File: config.mk
export PLATFORM = asap7
export DESIGN_NAME = branch_rs_flat
export DESIGN_NICKNAME = d
export VERILOG_FILES = /design/src/rtl/branch_rs_if.sv /design/src/rtl/branch_rs.sv /design/src/flat_wrapper.sv
export SDC_FILE = /design/constraint.sdc
export NUM_CORES = 1
export LEC_CHECK = 0
export BUFFER_PORTS_ARGS = -buffer_cell BUFx2_ASAP7_75t_R
export CAP_MARGIN = 20
export CELL_PAD_IN_SITES_DETAIL_PLACEMENT = 0
export CELL_PAD_IN_SITES_GLOBAL_PLACEMENT = 1
export CORE_MARGIN = 2
export CORE_UTILIZATION = 30
export CORNER = TC
export DETAILED_ROUTE_END_ITERATION = 8
export PLACE_DENSITY_LB_ADDON = 0.1
export SLEW_MARGIN = 20
export SYNTH_ARGS = -nofsm -noshare
export SYNTH_HDL_FRONTEND = slang
export SYNTH_SLANG_ARGS = --single-unit
File: constraint.sdc
# times in ps, capacitances in fF
create_clock -name clk -period 363 [get_ports clk]
set_input_delay 18.15 -clock clk [delete_from_list [all_inputs] [get_ports clk]]
set_output_delay 18.15 -clock clk [all_outputs]
set_load 3 [all_outputs]
File: src/rtl/branch_rs_if.sv
// Bundles the dispatch, CDB, comparator and result signals of the branch reservation station.
// The master side is the environment (dispatch/CDB/comparator); the slave side is the RS itself.
interface branch_rs_if #(
  parameter int TAG_W = 3,
  parameter int WIDTH = 32
);
  logic             alloc_valid;
  logic             alloc_ready;
  logic [2:0]       alloc_cmpop;
  logic [WIDTH-1:0] alloc_src1_val;
  logic [WIDTH-1:0] alloc_src2_val;
  logic             alloc_src1_rdy;
  logic             alloc_src2_rdy;
  logic [TAG_W-1:0] alloc_src1_tag;
  logic [TAG_W-1:0] alloc_src2_tag;
  logic [TAG_W-1:0] alloc_rob_tag;

  logic             cdb_valid;
  logic [TAG_W-1:0] cdb_tag;
  logic [WIDTH-1:0] cdb_value;

  logic             flush;

  logic             cmp_load;
  logic [2:0]       cmp_op;
  logic [WIDTH-1:0] cmp_a;
  logic [WIDTH-1:0] cmp_b;
  logic             cmp_ready;
  logic             cmp_f;

  logic             res_valid;
  logic [TAG_W-1:0] res_rob_tag;
  logic             res_taken;

  modport master (
    output alloc_valid, alloc_cmpop, alloc_src1_val, alloc_src2_val,
           alloc_src1_rdy, alloc_src2_rdy, alloc_src1_tag, alloc_src2_tag, alloc_rob_tag,
           cdb_valid, cdb_tag, cdb_value, flush, cmp_ready, cmp_f,
    input  alloc_ready, cmp_load, cmp_op, cmp_a, cmp_b, res_valid, res_rob_tag, res_taken
  );

  modport slave (
    input  alloc_valid, alloc_cmpop, alloc_src1_val, alloc_src2_val,
           alloc_src1_rdy, alloc_src2_rdy, alloc_src1_tag, alloc_src2_tag, alloc_rob_tag,
           cdb_valid, cdb_tag, cdb_value, flush, cmp_ready, cmp_f,
    output alloc_ready, cmp_load, cmp_op, cmp_a, cmp_b, res_valid, res_rob_tag, res_taken
  );
endinterface

File: src/rtl/branch_rs.sv
// Branch reservation station: collapsing queue, oldest-ready issue; ready op -> cmp_load +1, result +3 cycles.
// Backpressure: alloc_ready drops while all DEPTH entries are held; only one op may be outstanding at the comparator.
module branch_rs #(
  parameter int DEPTH = 4,
  parameter int TAG_W = 3,
  parameter int WIDTH = 32
) (
  input logic        clk,
  input logic        rst,
  branch_rs_if.slave bus
);

  localparam int CNT_W = $clog2(DEPTH + 1);
  localparam int IDX_W = $clog2(DEPTH);

  localparam logic [0:0] S_IDLE = 1'b0;
  localparam logic [0:0] S_WAIT = 1'b1;

  typedef struct packed {
    logic             vld;
    logic [2:0]       op;
    logic             s1_rdy;
    logic [TAG_W-1:0] s1_tag;
    logic [WIDTH-1:0] s1_val;
    logic             s2_rdy;
    logic [TAG_W-1:0] s2_tag;
    logic [WIDTH-1:0] s2_val;
    logic [TAG_W-1:0] rob_tag;
  } ent_t;

  ent_t             ent_q [DEPTH];
  ent_t             ent_d [DEPTH];
  ent_t             woke  [DEPTH+1];
  ent_t             new_ent;
  logic [CNT_W-1:0] count_q;
  logic [CNT_W-1:0] count_d;
  logic [CNT_W-1:0] count_base;
  logic [0:0]       state_q;
  logic [IDX_W-1:0] sel;
  logic             sel_found;
  logic             do_issue;
  logic             alloc_fire;

  logic             cmp_load_q;
  logic [2:0]       cmp_op_q;
  logic [WIDTH-1:0] cmp_a_q;
  logic [WIDTH-1:0] cmp_b_q;
  logic [TAG_W-1:0] issue_tag_q;
  logic             res_valid_q;
  logic [TAG_W-1:0] res_rob_tag_q;
  logic             res_taken_q;

  function automatic ent_t snoop(input ent_t e, input logic cv,
                                 input logic [TAG_W-1:0] ct, input logic [WIDTH-1:0] cval);
    ent_t r;
    r = e;
    if (cv && r.vld) begin
      if (!r.s1_rdy && r.s1_tag == ct) begin
        r.s1_rdy = 1'b1;
        r.s1_val = cval;
      end
      if (!r.s2_rdy && r.s2_tag == ct) begin
        r.s2_rdy = 1'b1;
        r.s2_val = cval;
      end
    end
    return r;
  endfunction

  assign bus.alloc_ready = (count_q < CNT_W'(DEPTH));
  assign alloc_fire      = bus.alloc_valid && bus.alloc_ready;
  assign do_issue        = (state_q == S_IDLE) && sel_found;

  // Readiness is judged on registered state: a CDB hit this cycle makes an entry issuable next cycle.
  always_comb begin
    sel       = '0;
    sel_found = 1'b0;
    for (int i = DEPTH - 1; i >= 0; i--) begin
      if (ent_q[i].vld && ent_q[i].s1_rdy && ent_q[i].s2_rdy) begin
        sel       = IDX_W'(i);
        sel_found = 1'b1;
      end
    end
  end

  always_comb begin
    new_ent         = '0;
    new_ent.vld     = 1'b1;
    new_ent.op      = bus.alloc_cmpop;
    new_ent.s1_rdy  = bus.alloc_src1_rdy;
    new_ent.s1_tag  = bus.alloc_src1_tag;
    new_ent.s1_val  = bus.alloc_src1_val;
    new_ent.s2_rdy  = bus.alloc_src2_rdy;
    new_ent.s2_tag  = bus.alloc_src2_tag;
    new_ent.s2_val  = bus.alloc_src2_val;
    new_ent.rob_tag = bus.alloc_rob_tag;
    new_ent         = snoop(new_ent, bus.cdb_valid, bus.cdb_tag, bus.cdb_value);
  end

  // Wakeup, collapse past the issued slot, then append the new op behind the survivors.
  always_comb begin
    for (int i = 0; i < DEPTH; i++) begin
      woke[i] = snoop(ent_q[i], bus.cdb_valid, bus.cdb_tag, bus.cdb_value);
    end
    woke[DEPTH] = '0;
    count_base  = count_q - CNT_W'(do_issue);
    count_d     = count_base + CNT_W'(alloc_fire);
    for (int i = 0; i < DEPTH; i++) begin
      ent_d[i] = (do_issue && IDX_W'(i) >= sel) ? woke[i+1] : woke[i];
      if (alloc_fire && CNT_W'(i) == count_base) begin
        ent_d[i] = new_ent;
      end
    end
  end

  always_ff @(posedge clk or negedge rst) begin
    if (!rst) begin
      for (int i = 0; i < DEPTH; i++) begin
        ent_q[i] <= '0;
      end
      count_q       <= '0;
      state_q       <= S_IDLE;
      cmp_load_q    <= 1'b0;
      cmp_op_q      <= '0;
      cmp_a_q       <= '0;
      cmp_b_q       <= '0;
      issue_tag_q   <= '0;
      res_valid_q   <= 1'b0;
      res_rob_tag_q <= '0;
      res_taken_q   <= 1'b0;
    end else if (bus.flush) begin
      for (int i = 0; i < DEPTH; i++) begin
        ent_q[i] <= '0;
      end
      count_q     <= '0;
      state_q     <= S_IDLE;
      cmp_load_q  <= 1'b0;
      res_valid_q <= 1'b0;
    end else begin
      for (int i = 0; i < DEPTH; i++) begin
        ent_q[i] <= ent_d[i];
      end
      count_q     <= count_d;
      cmp_load_q  <= 1'b0;
      res_valid_q <= 1'b0;
      if (do_issue) begin
        state_q     <= S_WAIT;
        cmp_load_q  <= 1'b1;
        cmp_op_q    <= ent_q[sel].op;
        cmp_a_q     <= ent_q[sel].s1_val;
        cmp_b_q     <= ent_q[sel].s2_val;
        issue_tag_q <= ent_q[sel].rob_tag;
      end else if (state_q == S_WAIT && bus.cmp_ready) begin
        state_q       <= S_IDLE;
        res_valid_q   <= 1'b1;
        res_rob_tag_q <= issue_tag_q;
        res_taken_q   <= bus.cmp_f;
      end
    end
  end

  assign bus.cmp_load    = cmp_load_q;
  assign bus.cmp_op      = cmp_op_q;
  assign bus.cmp_a       = cmp_a_q;
  assign bus.cmp_b       = cmp_b_q;
  assign bus.res_valid   = res_valid_q;
  assign bus.res_rob_tag = res_rob_tag_q;
  assign bus.res_taken   = res_taken_q;

endmodule

File: src/flat_wrapper.sv
// flat-port wrapper written by rule: the top's interface ports become plain ports
module branch_rs_flat 
#(
  parameter int DEPTH = 4,
  parameter int TAG_W = 3,
  parameter int WIDTH = 32
)
  (clk, rst, bus_alloc_valid, bus_alloc_cmpop, bus_alloc_src1_val, bus_alloc_src2_val, bus_alloc_src1_rdy, bus_alloc_src2_rdy, bus_alloc_src1_tag, bus_alloc_src2_tag, bus_alloc_rob_tag, bus_cdb_valid, bus_cdb_tag, bus_cdb_value, bus_flush, bus_cmp_ready, bus_cmp_f, bus_alloc_ready, bus_cmp_load, bus_cmp_op, bus_cmp_a, bus_cmp_b, bus_res_valid, bus_res_rob_tag, bus_res_taken);
  branch_rs_if #(.TAG_W(TAG_W), .WIDTH(WIDTH)) bus_i ();
  input logic clk;
  input logic rst;
  input wire logic [$bits(bus_i.alloc_valid)-1:0] bus_alloc_valid;
  input wire logic [$bits(bus_i.alloc_cmpop)-1:0] bus_alloc_cmpop;
  input wire logic [$bits(bus_i.alloc_src1_val)-1:0] bus_alloc_src1_val;
  input wire logic [$bits(bus_i.alloc_src2_val)-1:0] bus_alloc_src2_val;
  input wire logic [$bits(bus_i.alloc_src1_rdy)-1:0] bus_alloc_src1_rdy;
  input wire logic [$bits(bus_i.alloc_src2_rdy)-1:0] bus_alloc_src2_rdy;
  input wire logic [$bits(bus_i.alloc_src1_tag)-1:0] bus_alloc_src1_tag;
  input wire logic [$bits(bus_i.alloc_src2_tag)-1:0] bus_alloc_src2_tag;
  input wire logic [$bits(bus_i.alloc_rob_tag)-1:0] bus_alloc_rob_tag;
  input wire logic [$bits(bus_i.cdb_valid)-1:0] bus_cdb_valid;
  input wire logic [$bits(bus_i.cdb_tag)-1:0] bus_cdb_tag;
  input wire logic [$bits(bus_i.cdb_value)-1:0] bus_cdb_value;
  input wire logic [$bits(bus_i.flush)-1:0] bus_flush;
  input wire logic [$bits(bus_i.cmp_ready)-1:0] bus_cmp_ready;
  input wire logic [$bits(bus_i.cmp_f)-1:0] bus_cmp_f;
  output wire logic [$bits(bus_i.alloc_ready)-1:0] bus_alloc_ready;
  output wire logic [$bits(bus_i.cmp_load)-1:0] bus_cmp_load;
  output wire logic [$bits(bus_i.cmp_op)-1:0] bus_cmp_op;
  output wire logic [$bits(bus_i.cmp_a)-1:0] bus_cmp_a;
  output wire logic [$bits(bus_i.cmp_b)-1:0] bus_cmp_b;
  output wire logic [$bits(bus_i.res_valid)-1:0] bus_res_valid;
  output wire logic [$bits(bus_i.res_rob_tag)-1:0] bus_res_rob_tag;
  output wire logic [$bits(bus_i.res_taken)-1:0] bus_res_taken;
  assign bus_i.alloc_valid = bus_alloc_valid;
  assign bus_i.alloc_cmpop = bus_alloc_cmpop;
  assign bus_i.alloc_src1_val = bus_alloc_src1_val;
  assign bus_i.alloc_src2_val = bus_alloc_src2_val;
  assign bus_i.alloc_src1_rdy = bus_alloc_src1_rdy;
  assign bus_i.alloc_src2_rdy = bus_alloc_src2_rdy;
  assign bus_i.alloc_src1_tag = bus_alloc_src1_tag;
  assign bus_i.alloc_src2_tag = bus_alloc_src2_tag;
  assign bus_i.alloc_rob_tag = bus_alloc_rob_tag;
  assign bus_i.cdb_valid = bus_cdb_valid;
  assign bus_i.cdb_tag = bus_cdb_tag;
  assign bus_i.cdb_value = bus_cdb_value;
  assign bus_i.flush = bus_flush;
  assign bus_i.cmp_ready = bus_cmp_ready;
  assign bus_i.cmp_f = bus_cmp_f;
  assign bus_alloc_ready = bus_i.alloc_ready;
  assign bus_cmp_load = bus_i.cmp_load;
  assign bus_cmp_op = bus_i.cmp_op;
  assign bus_cmp_a = bus_i.cmp_a;
  assign bus_cmp_b = bus_i.cmp_b;
  assign bus_res_valid = bus_i.res_valid;
  assign bus_res_rob_tag = bus_i.res_rob_tag;
  assign bus_res_taken = bus_i.res_taken;
  branch_rs #(.DEPTH(DEPTH), .TAG_W(TAG_W), .WIDTH(WIDTH)) u_core (.clk(clk), .rst(rst), .bus(bus_i));
endmodule
Word-level counts from Yosys, hierarchy flattened
Index checks and enable logic that the tools add are counted.
{ "totals": {"ff_bits": 396, "input_bits": 120, "out_inout_bits": 74, "word_cells": 189} }
{ "classes": {"addsub": 2, "n_lt_le_gt_ge": 5, "eq_ne": 13, "mux": 64, "bitwise_logic": 4, "reduce_logical": 55} }
{ "op_table": {"columns": ["cell", "n"], "rows": [
  ["79-bit 2-to-1 mux", 8],
  ["32-bit 2-to-1 mux", 15],
  ["316-bit 2-to-1 mux", 1],
  ["33-bit 2-to-1 mux", 5],
  ["79-bit binary-select mux with 2-bit select", 1],
  ["78-bit 2-to-1 mux", 2],
  ["1-bit logical AND", 32],
  ["3-bit == test", 10],
  ["1-bit 2-to-1 mux", 27],
  ["3-bit nonzero test", 5],
  ["4-bit nonzero test", 3],
  ["1-bit zero test", 10],
  ["2-bit 2-to-1 mux", 4],
  ["2-bit by 3-bit == test with 1-bit output (first input constant)", 2],
  ["2-bit AND reduction", 3],
  ["1-bit by 2-bit >= comparator with 1-bit output (first input constant)", 2],
  ["3-bit by 1-bit adder with 3-bit output", 1],
  ["1-bit by 3-bit == test with 1-bit output (first input constant)", 1],
  ["3-bit >= comparator (second input constant)", 1],
  ["3-bit zero test", 1],
  ["3-bit < comparator (second input constant)", 1],
  ["3-bit 2-to-1 mux", 1],
  ["1-bit inverter", 3],
  ["2-bit inverter with 3-bit output", 1],
  ["3 further kinds", 3]
]} }

Longest topological paths before layout
Gate-level depths: netlist of the first run.
{ "depth": {"depth_word": 12, "ltp_mapped": 10, "depth_no_buf": 6} }

Worst setup path before layout of the first run
No wires, ideal clock.
{ "synth_path": {"path_type": "reg-to-reg", "startpoint": "reg u_core.ent_q[315] (netlist name)", "endpoint": "reg u_core.ent_q[121] (netlist name)", "setup_time_ps": 24.7, "arrival_time_ps": 343.7, "required_time_ps": 338.3, "path_slack_ps": -5.5, "stages_incl_launch_ff": 10, "path_buffers": 4, "period_less_slack_ps": 368.5, "cell_sequence": "DFFASRHQNx1 -> OA33x2 -> BUFx6f -> AOI21x1 -> XNOR2x2 -> OR3x2 -> BUFx3 -> BUFx6f -> BUFx6f -> AOI21x1"} }
{ "synth_between": {"elab_chain_cells": 9, "word_cells_on_any_way": 13, "classes_between": "add/sub: 1; order compare: 1; eq/ne: 1; mux: 5; reduce/logical: 5"} }
{ "synth_lines": {"columns": ["item", "line", "source"], "rows": [
  ["from (decl)", "branch_rs.sv:31", "ent_t ent_q [DEPTH];"],
  ["from (signal, indexed assignment)", "branch_rs.sv:141", "ent_q[i] <= ent_d[i];"],
  ["1-bit logical AND * (2 in series)", "branch_rs.sv:79", "if (ent_q[i].vld && ent_q[i].s1_rdy && ent_q[i].s2_rdy) begin"],
  ["1-bit 2-to-1 mux", "branch_rs.sv:79", null],
  ["1-bit logical AND", "branch_rs.sv:72", "assign do_issue = (state_q == S_IDLE) && sel_found;"],
  ["3-bit by 1-bit subtractor with 3-bit output", "branch_rs.sv:106", "count_base = count_q - CNT_W'(do_issue);"],
  ["2-bit by 3-bit == test with 1-bit output", "branch_rs.sv:110", "if (alloc_fire && CNT_W'(i) == count_base) begin"],
  ["1-bit logical AND", "branch_rs.sv:110", null],
  ["79-bit 2-to-1 mux *", "branch_rs.sv:110", null],
  ["316-bit 2-to-1 mux *", "branch_rs.sv:131", "end else if (bus.flush) begin"]
]} }
Mark *: on every way between the ends. The rest lies on a longest branch, timed or not. The select of a mux whose other input is x is not followed.
A chain may end at the register's enable or synchronous reset.

Worst setup path in the final report of the first run
{ "layout_path": {"startpoint": "reg u_core.ent_q[275] (netlist name)", "endpoint": "reg u_core.cmp_a_q[17] (netlist: u_core.bus.cmp_a[17])"} }
{ "layout_between": {"elab_chain_cells": 6, "word_cells_on_any_way": 9, "classes_between": "mux: 5; bitwise: 1; reduce/logical: 3"} }
{ "layout_lines": {"columns": ["item", "line", "source"], "rows": [
  ["1-bit logical AND *", "branch_rs.sv:79", null],
  ["2-bit 2-to-1 mux", "branch_rs.sv:79", null],
  ["2-bit inverter with 3-bit output (not written as such)", "branch_rs.sv:150", "cmp_a_q <= ent_q[sel].s1_val;"],
  ["79-bit binary-select mux with 2-bit select", "branch_rs.sv:150", null],
  ["78-bit 2-to-1 mux (2 in series)", null, null],
  ["to (signal assigned)", "branch_rs.sv:150", null],
  ["to (decl)", "branch_rs.sv:46", "logic [WIDTH-1:0] cmp_a_q;"]
]} }
Marks and branches as above.

==> flow_summary.ini, run 1 <==
[setup_path]
worstSetupStartpointType = flop
worstPathArrival_ps = 443
critPathMaxStageDelay_ps = 62
r2r-start = u_core.ent_q[275]$_DFFE_PN0P_
critPathMaxFanout = 30
critPathCaptureType = flop
crit_type = reg -> reg
path_cells = OA33x2, BUFx6f, OA21x2, BUFx10, OR2x2, AO221x1, OA211x2, AOI21x1
critPathRequiredTime_ps = 441
rr_worst_depth = 8
timing.critical_path.from = u_core.ent_q[275]$_DFFE_PN0P_
crit_slowest_cell = DFFASRHQNx1

[finish]
register_area_sq_um = 150
fillers = 6285
area_growth_syn_to_layout_pct = 20.6
multi_input_area_sq_um = 202
layout.nets = 3727
drive_above_1_share_pct = 46.6
n_antenna_cell = 0

[outcome]
violations = setup timing
outcome = finished, violations left

[clock_tree]
clk_pin_slew_ps = 17
clk_latency_ps = 103
cts_tree = built
cts_sinks = 396
cts_made_buffers = 27
cts_root_buffer = BUFx8
htreeDepth = 1
cts_buffer_depth = 3

[placed_design]
gp_congestion = 0.568
port_buffers = 193
dp_hpwl_mm = 9.09
dp_slack_ps = 8.67

[sta]
setup_violations = 1
slew_headroom_pct = 22.2
maxSlewViolCount = 0
finalWorstPathRequiredPeriod_ps = 364
fin_crit_sh_pct = 100
final-hold-violation-count = 0
fin_ws_ps = -1.26
tightest_slew_ps = 249
clock_skew_ps = 10.5
rsz0062_at_grt = true
max_freq_mhz = 2750

[floorplanning]
die-area_sq_mm = 0.00158
die_w_um = 39.7
die_y_um = 39.7
start_util_pct = 30.4
num_io_pins = 194
core_area_sq_mm = 0.00126
rows = 131

[global_route]
grt_overflow = 0
grt_pass1_vias = 28736
grt_pass1_wl_mm = 20.7
grt_usage_pct = 10.9
grt_max_degree = 83

[hold_path]
worstHoldPathCells = 6
hold_class = in -> reg
worstHoldStart = bus_alloc_src1_val[6]

[logic_synthesis]
netlist_area_sq_um = 383
yosys.area.top_type = DFFASRHQNx1
synth_warnings = 1
ys_ff_latch = 396
synth_common_cells = DFFASRHQNx1, AO21x1, OA211x2
synth.top_cell.area_share_pct = 39.2
synth_most_common_cell = DFFASRHQNx1
synth_cell_type_count = 34
syn_area_per_cell_sq_um = 0.141
ys_seq_area_share_pct = 39.2
synth.area.top_cells = DFFASRHQNx1, OA211x2, AO21x1, NAND2x1, AOI21x1
syn_inst = 2712
async_flop_share_pct = 100
ys.flop_type = DFFASRHQNx1

[detailed_routing]
first_pass_iters = 4
wire_per_inst_um = 3.80
viasPerCell = 8.51
drtAntennaViolNets = 0
first_iter_violations = 896
via_count = 33650
wl_mm = 15.0
drc = 0

[power]
p_leak_nw = 399
power_density_mw_per_mm2 = 7600
p_total_mw = 3.51
ir_drop_v = 0.00367

[job]
max-cap-violations = 0
-- worst max-delay path: cells and delay by family (launching register included) --
family,cells,cell delay (ps)
AOI/OAI and AO/OA,5,165
DFF,1,62
buffers and inverters,2,62
and+or+nand+nor,1,34
-- what timing repair did --
action | in CTS | in global routing
hold buffers | 360 | 0
setup buffers | 0 | 9
endpoints found under the setup margin | 0 | 102
hold endpoints to repair | 570 | 0
-- power breakdown --
group | total [mW] | internal (mW) | switching [mW]
combinational | 1.09 | 0.518 | 0.575
sequential | 1.27 | 1.12 | 0.147
clock | 1.14 | 0.608 | 0.532
total | 3.51 | 2.25 | 1.25
-- registers in the layout, summed over array words and instances (netlist names) --
name and flops:
u_core.bus.res_valid 1, u_core.bus.res_rob_tag 3, u_core.bus.cmp_op 3, u_core.ent_q 316, u_core.bus.cmp_load 1, u_core.bus.res_taken 1
u_core.bus.cmp_b 32, u_core.bus.cmp_a 32, u_core.count_q 3, u_core.state_q 1, u_core.issue_tag_q 3
-- worst paths after layout --
path,to,slack [ps]
worst max-delay path,u_core.bus.cmp_a[17]$_DFFE_PN0P_,-1
worst min-delay path,u_core.ent_q[203]$_DFF_PN0_,8
worst max register to register,u_core.bus.cmp_a[17]$_DFFE_PN0P_,-1
worst min register to register,u_core.bus.cmp_b[17]$_DFFE_PN0P_,58
max in group asynchronous,u_core.bus.res_rob_tag[0]$_DFFE_PN0P_,191
min in group asynchronous,u_core.ent_q[242]$_DFFE_PN0P_,13
-- layout make-up --
cell class	instances	area share, %
Multi-Input combinational cell	1878	43.7
Sequential cell	396	32.5
Timing Repair Buffer	743	13.9
Tie cell	396	3.75
Clock buffer	39	2.25
Tap cell	328	2.07
Inverter	165	1.58
Clock inverter	9	0.212
-- cell usage in the layout (no fill, tap or decap), drive strengths merged, types with 23 or more instances in the layout --
master	count
INV	173
OAI22	41
AO221	63
AO21	312
OR2	136
OA21	141
OAI21	92
OA222	87
BUF	782
DFFASRHQN	396
AOI21	158
NAND2	252
TIEHI	396
OA211	306
AND2	180
XNOR2	23
-- through the flow --
stage          hold WS (ps)  cells  utilization, %  area (sq um)  TNS [ps]
3_3_place_gp           34.3   3535            33.4           421         0
6_report               7.76   3954            36.6           461     -1.26
5_1_grt                2.54   3954            36.6           461     -27.0
4_1_cts               0.161   3943            36.4           459         0
3_5_place_dp           34.9   3535            33.4           421         0
2_1_floorplan         -3.01   3107               -           400     -14.3
-- cell families after synthesis --
| kind of cell | after synthesis | synth area share [%] |
|---|---|---|
| AO/OA/AOI/OAI | 1225 | 36.7 |
| XOR/XNOR | 35 | 1.47 |
| buffers and inverters | 437 | 8.23 |
| flip-flops | 396 | 39.2 |
| other | 1 | 0.0114 |
| AND/OR/NAND/NOR | 618 | 14.3 |
-- routing by layer --
layer | wire (um) | vias to the layer above | GRT usage, %
M4 | 1440 | 211 | 2.58
M1 | - | 11172 | -
M3 | 7230 | 2419 | 22.3
M5 | 280 | 0 | 1.20
M7 | 0 | - | 0
M2 | 6060 | 19848 | 26.9
M6 | 0 | 0 | 0
Note: power is estimated with default switching activity, not from simulation.
==> inputs of run 2 (changes only) <==
--- a/config.mk
+++ b/config.mk
@@ -13,8 +13,8 @@
 export CORE_UTILIZATION = 30
 export CORNER = TC
 export DETAILED_ROUTE_END_ITERATION = 8
-export PLACE_DENSITY_LB_ADDON = 0.1
-export SLEW_MARGIN = 20
+export PLACE_DENSITY = 0.67
+export SLEW_MARGIN = 10
 export SYNTH_ARGS = -nofsm -noshare
 export SYNTH_HDL_FRONTEND = slang
 export SYNTH_SLANG_ARGS = --single-unit
==> run 2 against run 1 <==
  * The run still ends with setup timing unresolved
  * Maximum frequency down 1.7%
  * Via count fell by 1.7%
  * Hold slack got worse by 2.1 ps
  * Clock skew increased by 1.6 ps
  * Wire length fell by 9.9%
  * Cell count shrank 1.0%
  * First-iteration DRC count is 10% lower
  * Sequential power hardly changed
  * Global-route usage is 1.1 points lower
  * Core utilization down 0.35 points
  * Highest routed layer unchanged
==> flow_summary.ini, run 2 (synthesis gave the netlist of run 1 again) <==
[hold_path]
hold_class = in -> reg
holdPathEnd = u_core.ent_q[211]$_DFF_PN0_
worstHoldStart = bus_cdb_value[14]
worstHoldPathCells = 5

[finish]
drive_above_1_share_pct = 45.9
final_common_cell = BUFx2
top_register = u_core.ent_q
layout.nets = 3688
n_antenna_cell = 0
largest_reg_flops = 316
area_growth_syn_to_layout_pct = 19.4
final_cell_mix = BUFx2, DFFASRHQNx1, TIEHIx1, AO21x1, OA211x2

[placed_design]
gp_congestion = 0.560
dp_hpwl_mm = 8.37
port_buffers = 193
dp_slack_ps = 10.4

[global_route]
grt_max_degree = 100
grt_overflow = 0
gr-usage-m3_pct = 19.4
use_m2_pct = 24.1
grt_pass1_vias = 27808
m4_usage_pct = 2.59
grt.busiest_layer = M2
grt_pass1_wl_mm = 18.8
grt_usage_pct = 9.77

[floorplanning]
rows = 131
die_y_um = 39.7
core_area_sq_mm = 0.00126
die_w_um = 39.7
die-area_sq_mm = 0.00158
start_util_pct = 30.4
num_io_pins = 194

[setup_path]
crit_slowest_cell = DFFASRHQNx1
path_cells = OA33x2, BUFx6f, OA21x2, BUFx6f, OR2x2, AO221x1, OA211x2, AOI21x1
crit_type = reg -> reg
cp_common_cell = BUFx6f
critPathRequiredTime_ps = 436
worstSetupStartpointType = flop
critPathMaxFanout = 30
critPathMaxStageDelay_ps = 62
cpLargestDelayFamily = compound AO/OA/AOI/OAI gates
path_buf_inv = 2
critPathCaptureType = flop
r2r-start = u_core.ent_q[311]$_DFFE_PN0P_
rr_worst_depth = 8
r2r_end = u_core.bus.cmp_b[23]$_DFFE_PN0P_
r2r_setup_slack_ps = -7
crit_cells = 8
worstPathArrival_ps = 443

[detailed_routing]
drtAntennaViolNets = 0
first_iter_violations = 804
first_pass_iters = 4
drc = 0
via_count = 33083
wl_mm = 13.5
wire_per_inst_um = 3.46
viasPerCell = 8.45

[outcome]
violations = setup timing
outcome = finished, violations left

[sta]
tightest_slew_ps = 247
max_freq_mhz = 2700
slew_headroom_pct = 22.9
setup_violations = 16
maxSlewViolCount = 0
hold_slack_ps = 5.62
fin_crit_sh_pct = 102
rsz0062_at_grt = true
setup_tns_ps = -43.5
final-hold-violation-count = 0
clock_skew_ps = 12.1
finalWorstPathRequiredPeriod_ps = 370
fin_ws_ps = -7.43

[clock_tree]
cts_tree = built
cts_root_buffer = BUFx8
clk_pin_slew_ps = 18
cts_sinks = 396
htreeDepth = 1
cts_buffer_depth = 3
cts_made_buffers = 25
clk_latency_ps = 102

[power]
ir_drop_v = 0.00363
p_leak_nw = 394
power_density_mw_per_mm2 = 7440

[job]
max-cap-violations = 0
run 2: changes by cell type in the layout (fill, tap and decap cells not counted), sizes merged:
cell     delta
BUF        -42
CKINVDC     -1
INV         +3
run 2: per-layer routing:
layer / up-vias / wire, um
M1: 11093 / -
M2: 19178 / 5210
M3: 2572 / 6410
M4: 240 / 1610
M5: 0 / 297
M6: 0 / 0
M7: - / 0
run 2: how the worst max path moves through the flow:
stage | start | to | slack [ps]
4_1_cts | u_core.ent_q[311]$_DFFE_PN0P_ | u_core.bus.cmp_b[21]$_DFFE_PN0P_ | 3
5_1_grt | u_core.ent_q[311]$_DFFE_PN0P_ | u_core.bus.cmp_b[13]$_DFFE_PN0P_ | -9
6_report | u_core.ent_q[311]$_DFFE_PN0P_ | u_core.bus.cmp_b[23]$_DFFE_PN0P_ | -7
2_1_floorplan | u_core.ent_q[275]$_DFFE_PN0P_ | u_core.ent_q[271]$_DFFE_PN0P_ | -0.2
3_3_place_gp | u_core.ent_q[78]$_DFFE_PN0P_ | u_core.ent_q[138]$_DFF_PN0_ | 13
3_5_place_dp | u_core.ent_q[311]$_DFFE_PN0P_ | u_core.bus.cmp_b[20]$_DFFE_PN0P_ | 10
run 2: power by group:
part | internal [mW] | switching, mW | total, mW
Clock | 0.532 | 0.513 | 1.04
Combinational | 0.512 | 0.562 | 1.07
Sequential | 1.12 | 0.159 | 1.28
Total | 2.17 | 1.23 | 3.40
run 2: final cells by class:
class,instances,area (sq um)
Inverter,165,7.28
Timing Repair Buffer,706,61.3
Clock inverter,11,1.01
Tap cell,328,9.56
Fill cell,6359,804
Multi-Input combinational cell,1878,201
Sequential cell,396,150
Tie cell,396,17.3
Clock buffer,34,8.97
run 2: timing repair:
action | CTS | global route
endpoints found under the setup margin | 0 | 103
hold buffers | 329 | 3
gates resized for setup | 0 | 32
setup buffers | 0 | 13
hold endpoints to repair | 529 | 4
run 2: per-stage QoR:
| stage | instance area, sq um | power [mW] | std cells | util (%) |
|---|---|---|---|---|
| 2_1_floorplan | 400 | 2.01 | 3107 | - |
| 3_3_place_gp | 419 | 2.30 | 3522 | 33.3 |
| 3_5_place_dp | 419 | 2.31 | 3522 | 33.3 |
| 4_1_cts | 453 | 3.40 | 3896 | 35.9 |
| 5_1_grt | 457 | 3.51 | 3914 | 36.3 |
| 6_report | 457 | 3.40 | 3914 | 36.3 |
run 2: tightest hold or removal path: cells and delay by family:
family / cells / cell delay (ps)
compound gates: 2 / 38
buf+inv: 3 / 64
==> inputs of run 3 (changes only) <==
--- a/config.mk
+++ b/config.mk
@@ -9,12 +9,11 @@
 export CAP_MARGIN = 20
 export CELL_PAD_IN_SITES_DETAIL_PLACEMENT = 0
 export CELL_PAD_IN_SITES_GLOBAL_PLACEMENT = 1
-export CORE_MARGIN = 2
+export CORE_MARGIN = 0.5
 export CORE_UTILIZATION = 30
 export CORNER = TC
 export DETAILED_ROUTE_END_ITERATION = 8
 export PLACE_DENSITY = 0.67
-export SLEW_MARGIN = 10
 export SYNTH_ARGS = -nofsm -noshare
 export SYNTH_HDL_FRONTEND = slang
 export SYNTH_SLANG_ARGS = --single-unit
==> run 3 against run 2 <==
  * The run still ends with setup timing unresolved
  * Worst setup slack better by 4.4 ps
  * Hold slack worse by 2.5 ps
  * Non-clock buffer count grew 1
  * Cell count rose by 0.13%
  * Register-to-register slack better by 4 ps
  * Maximum frequency up 1.2%
  * Design area grew 0.68%
  * Critical path type unchanged
  * Highest routed layer unchanged
==> flow_summary.ini, run 3 (synthesis gave the netlist of run 1 again) <==
[outcome]
outcome = finished, violations left
violations = setup timing

[finish]
final_common_cell = BUFx2
final_cell_mix = BUFx2, DFFASRHQNx1, TIEHIx1, AO21x1, OA211x2
fin_util_pct = 36.2
layout.nets = 3691
fillers = 6280
area_growth_syn_to_layout_pct = 20.2
drive_above_1_share_pct = 46.0
largest_reg_flops = 316
n_antenna_cell = 0
top_register = u_core.ent_q

[clock_tree]
clk_latency_ps = 102
clk_pin_slew_ps = 17
cts_sinks = 396
cts_root_buffer = BUFx8
cts_made_buffers = 26
cts_tree = built
cts_buffer_depth = 3
htreeDepth = 1

[power]
p_leak_nw = 402
ir_drop_v = 0.00328
power_density_mw_per_mm2 = 7510

[setup_path]
worstPathArrival_ps = 443
worstSetupStartpointType = flop
path_buf_inv = 1
critPathMaxStageDelay_ps = 64
cpLargestDelayFamily = compound AO/OA/AOI/OAI gates
crit_type = reg -> reg
critPathCaptureType = flop
r2r_end = u_core.ent_q[261]$_DFFE_PN0P_
rr_worst_depth = 7
path_cells = XNOR2x2, OR5x1, OA21x2, BUFx6f, NAND2x1, OA211x2, OA211x2
crit_slowest_cell = DFFASRHQNx1
critPathMaxFanout = 22
critPathRequiredTime_ps = 440
r2r_setup_slack_ps = -3
r2r-start = u_core.ent_q[194]$_DFFE_PN0P_
cp_common_cell = OA211x2

[detailed_routing]
wl_m4_mm = 1.42
dr_wl_m3_mm = 6.48
route.layer.m2.wl_mm = 5.10
first_pass_iters = 4
wire_per_inst_um = 3.36
drc = 0
via_count = 33066
viasPerCell = 8.44
first_iter_violations = 875
drtAntennaViolNets = 0
wl_mm = 13.2

[sta]
max_freq_mhz = 2730
slew_headroom_pct = 28.9
setup_violations = 10
tightest_slew_ps = 228
maxSlewViolCount = 0
finalWorstPathRequiredPeriod_ps = 366
clock_skew_ps = 11.6
fin_ws_ps = -3.01
fin_crit_sh_pct = 101
setup_tns_ps = -13.0
final-hold-violation-count = 0
hold_slack_ps = 3.11
rsz0062_at_grt = true

[hold_path]
hold_class = in -> async

[floorplanning]
num_io_pins = 194
die_y_um = 36.7
core_area_sq_mm = 0.00127
die-area_sq_mm = 0.00135
die_w_um = 36.7
start_util_pct = 30.1
rows = 132

[job]
max-cap-violations = 0

[global_route]
grt_usage_pct = 11.1
grt_pass1_vias = 27454
grt_pass1_wl_mm = 18.3
grt_max_degree = 85
grt_overflow = 0

[placed_design]
port_buffers = 193
gp_congestion = 0.567
dp_slack_ps = 2.80
dp_hpwl_mm = 8.02
-- run 3: changes by cell type in the layout (fill, tap and decap cells not counted), sizes merged --
cell     change
INV          -6
BUF          +5
CKINVDC      +2
OA21         +1
-- run 3: final cells by class --
class / instances / area [sq um] / area share [%]
clock buffer: 38 / 10.1 / 2.19
clock inverter: 7 / 1.01 / 0.219
inverter: 165 / 7.28 / 1.58
multi-input combinational: 1879 / 202 / 43.8
sequential: 396 / 150 / 32.6
tap: 331 / 9.65 / 2.10
tie: 396 / 17.3 / 3.76
timing repair buffer: 707 / 63.1 / 13.7
-- run 3: how the worst max path moves through the flow --
stage | cells after the start | slack (ps) | end | from
2_1_floorplan | 9 | -0.2 | u_core.ent_q[271]$_DFFE_PN0P_ | u_core.ent_q[275]$_DFFE_PN0P_
3_5_place_dp | 8 | 3 | u_core.ent_q[153]$_DFF_PN0_ | u_core.ent_q[153]$_DFF_PN0_
3_3_place_gp | 8 | 6 | u_core.ent_q[153]$_DFF_PN0_ | u_core.ent_q[153]$_DFF_PN0_
6_report | 7 | -3 | u_core.ent_q[261]$_DFFE_PN0P_ | u_core.ent_q[194]$_DFFE_PN0P_
4_1_cts | 8 | -4 | u_core.ent_q[117]$_DFF_PN0_ | u_core.ent_q[153]$_DFF_PN0_
5_1_grt | 8 | -8 | u_core.ent_q[99]$_DFF_PN0_ | u_core.ent_q[315]$_DFFE_PN0P_
-- run 3: worst min-delay path: cells and delay by family --
family                 cells  cell delay (ps)
buffers and inverters      5              105
-- run 3: repair_timing --
action / CTS / global route
pin swaps: 8 / 29
hold buffers: 322 / 2
setup buffers: 0 / 23
cloned: 0 / 13
endpoints found under the setup margin: 19 / 171
resized for setup: 0 / 40
endpoints found under the hold margin: 663 / 3
-- run 3: per-layer routing --
layer | track usage, % | share of wire, % | vias up
M1 | - | - | 11099
M2 | 27.9 | 39 | 19263
M3 | 22.7 | 49 | 2508
M4 | 2.28 | 11 | 196
M5 | 1.05 | 1.3 | 0
M6 | 0 | 0 | 0
M7 | 0 | 0 | -
-- run 3: metrics by stage --
step / instance area [sq um] / total power [mW] / std cells
after CTS: 453 / 3.44 / 3881
after floorplan: 400 / 2.01 / 3107
after global routing: 460 / 3.56 / 3919
after global placement: 418 / 2.28 / 3514
final: 460 / 3.46 / 3919
after detailed placement: 418 / 2.29 / 3514
-- run 3: power breakdown --
part           internal, mW  switching [mW]
clock network         0.590           0.515
logic                 0.514           0.563
registers              1.13           0.150
total                  2.23            1.23
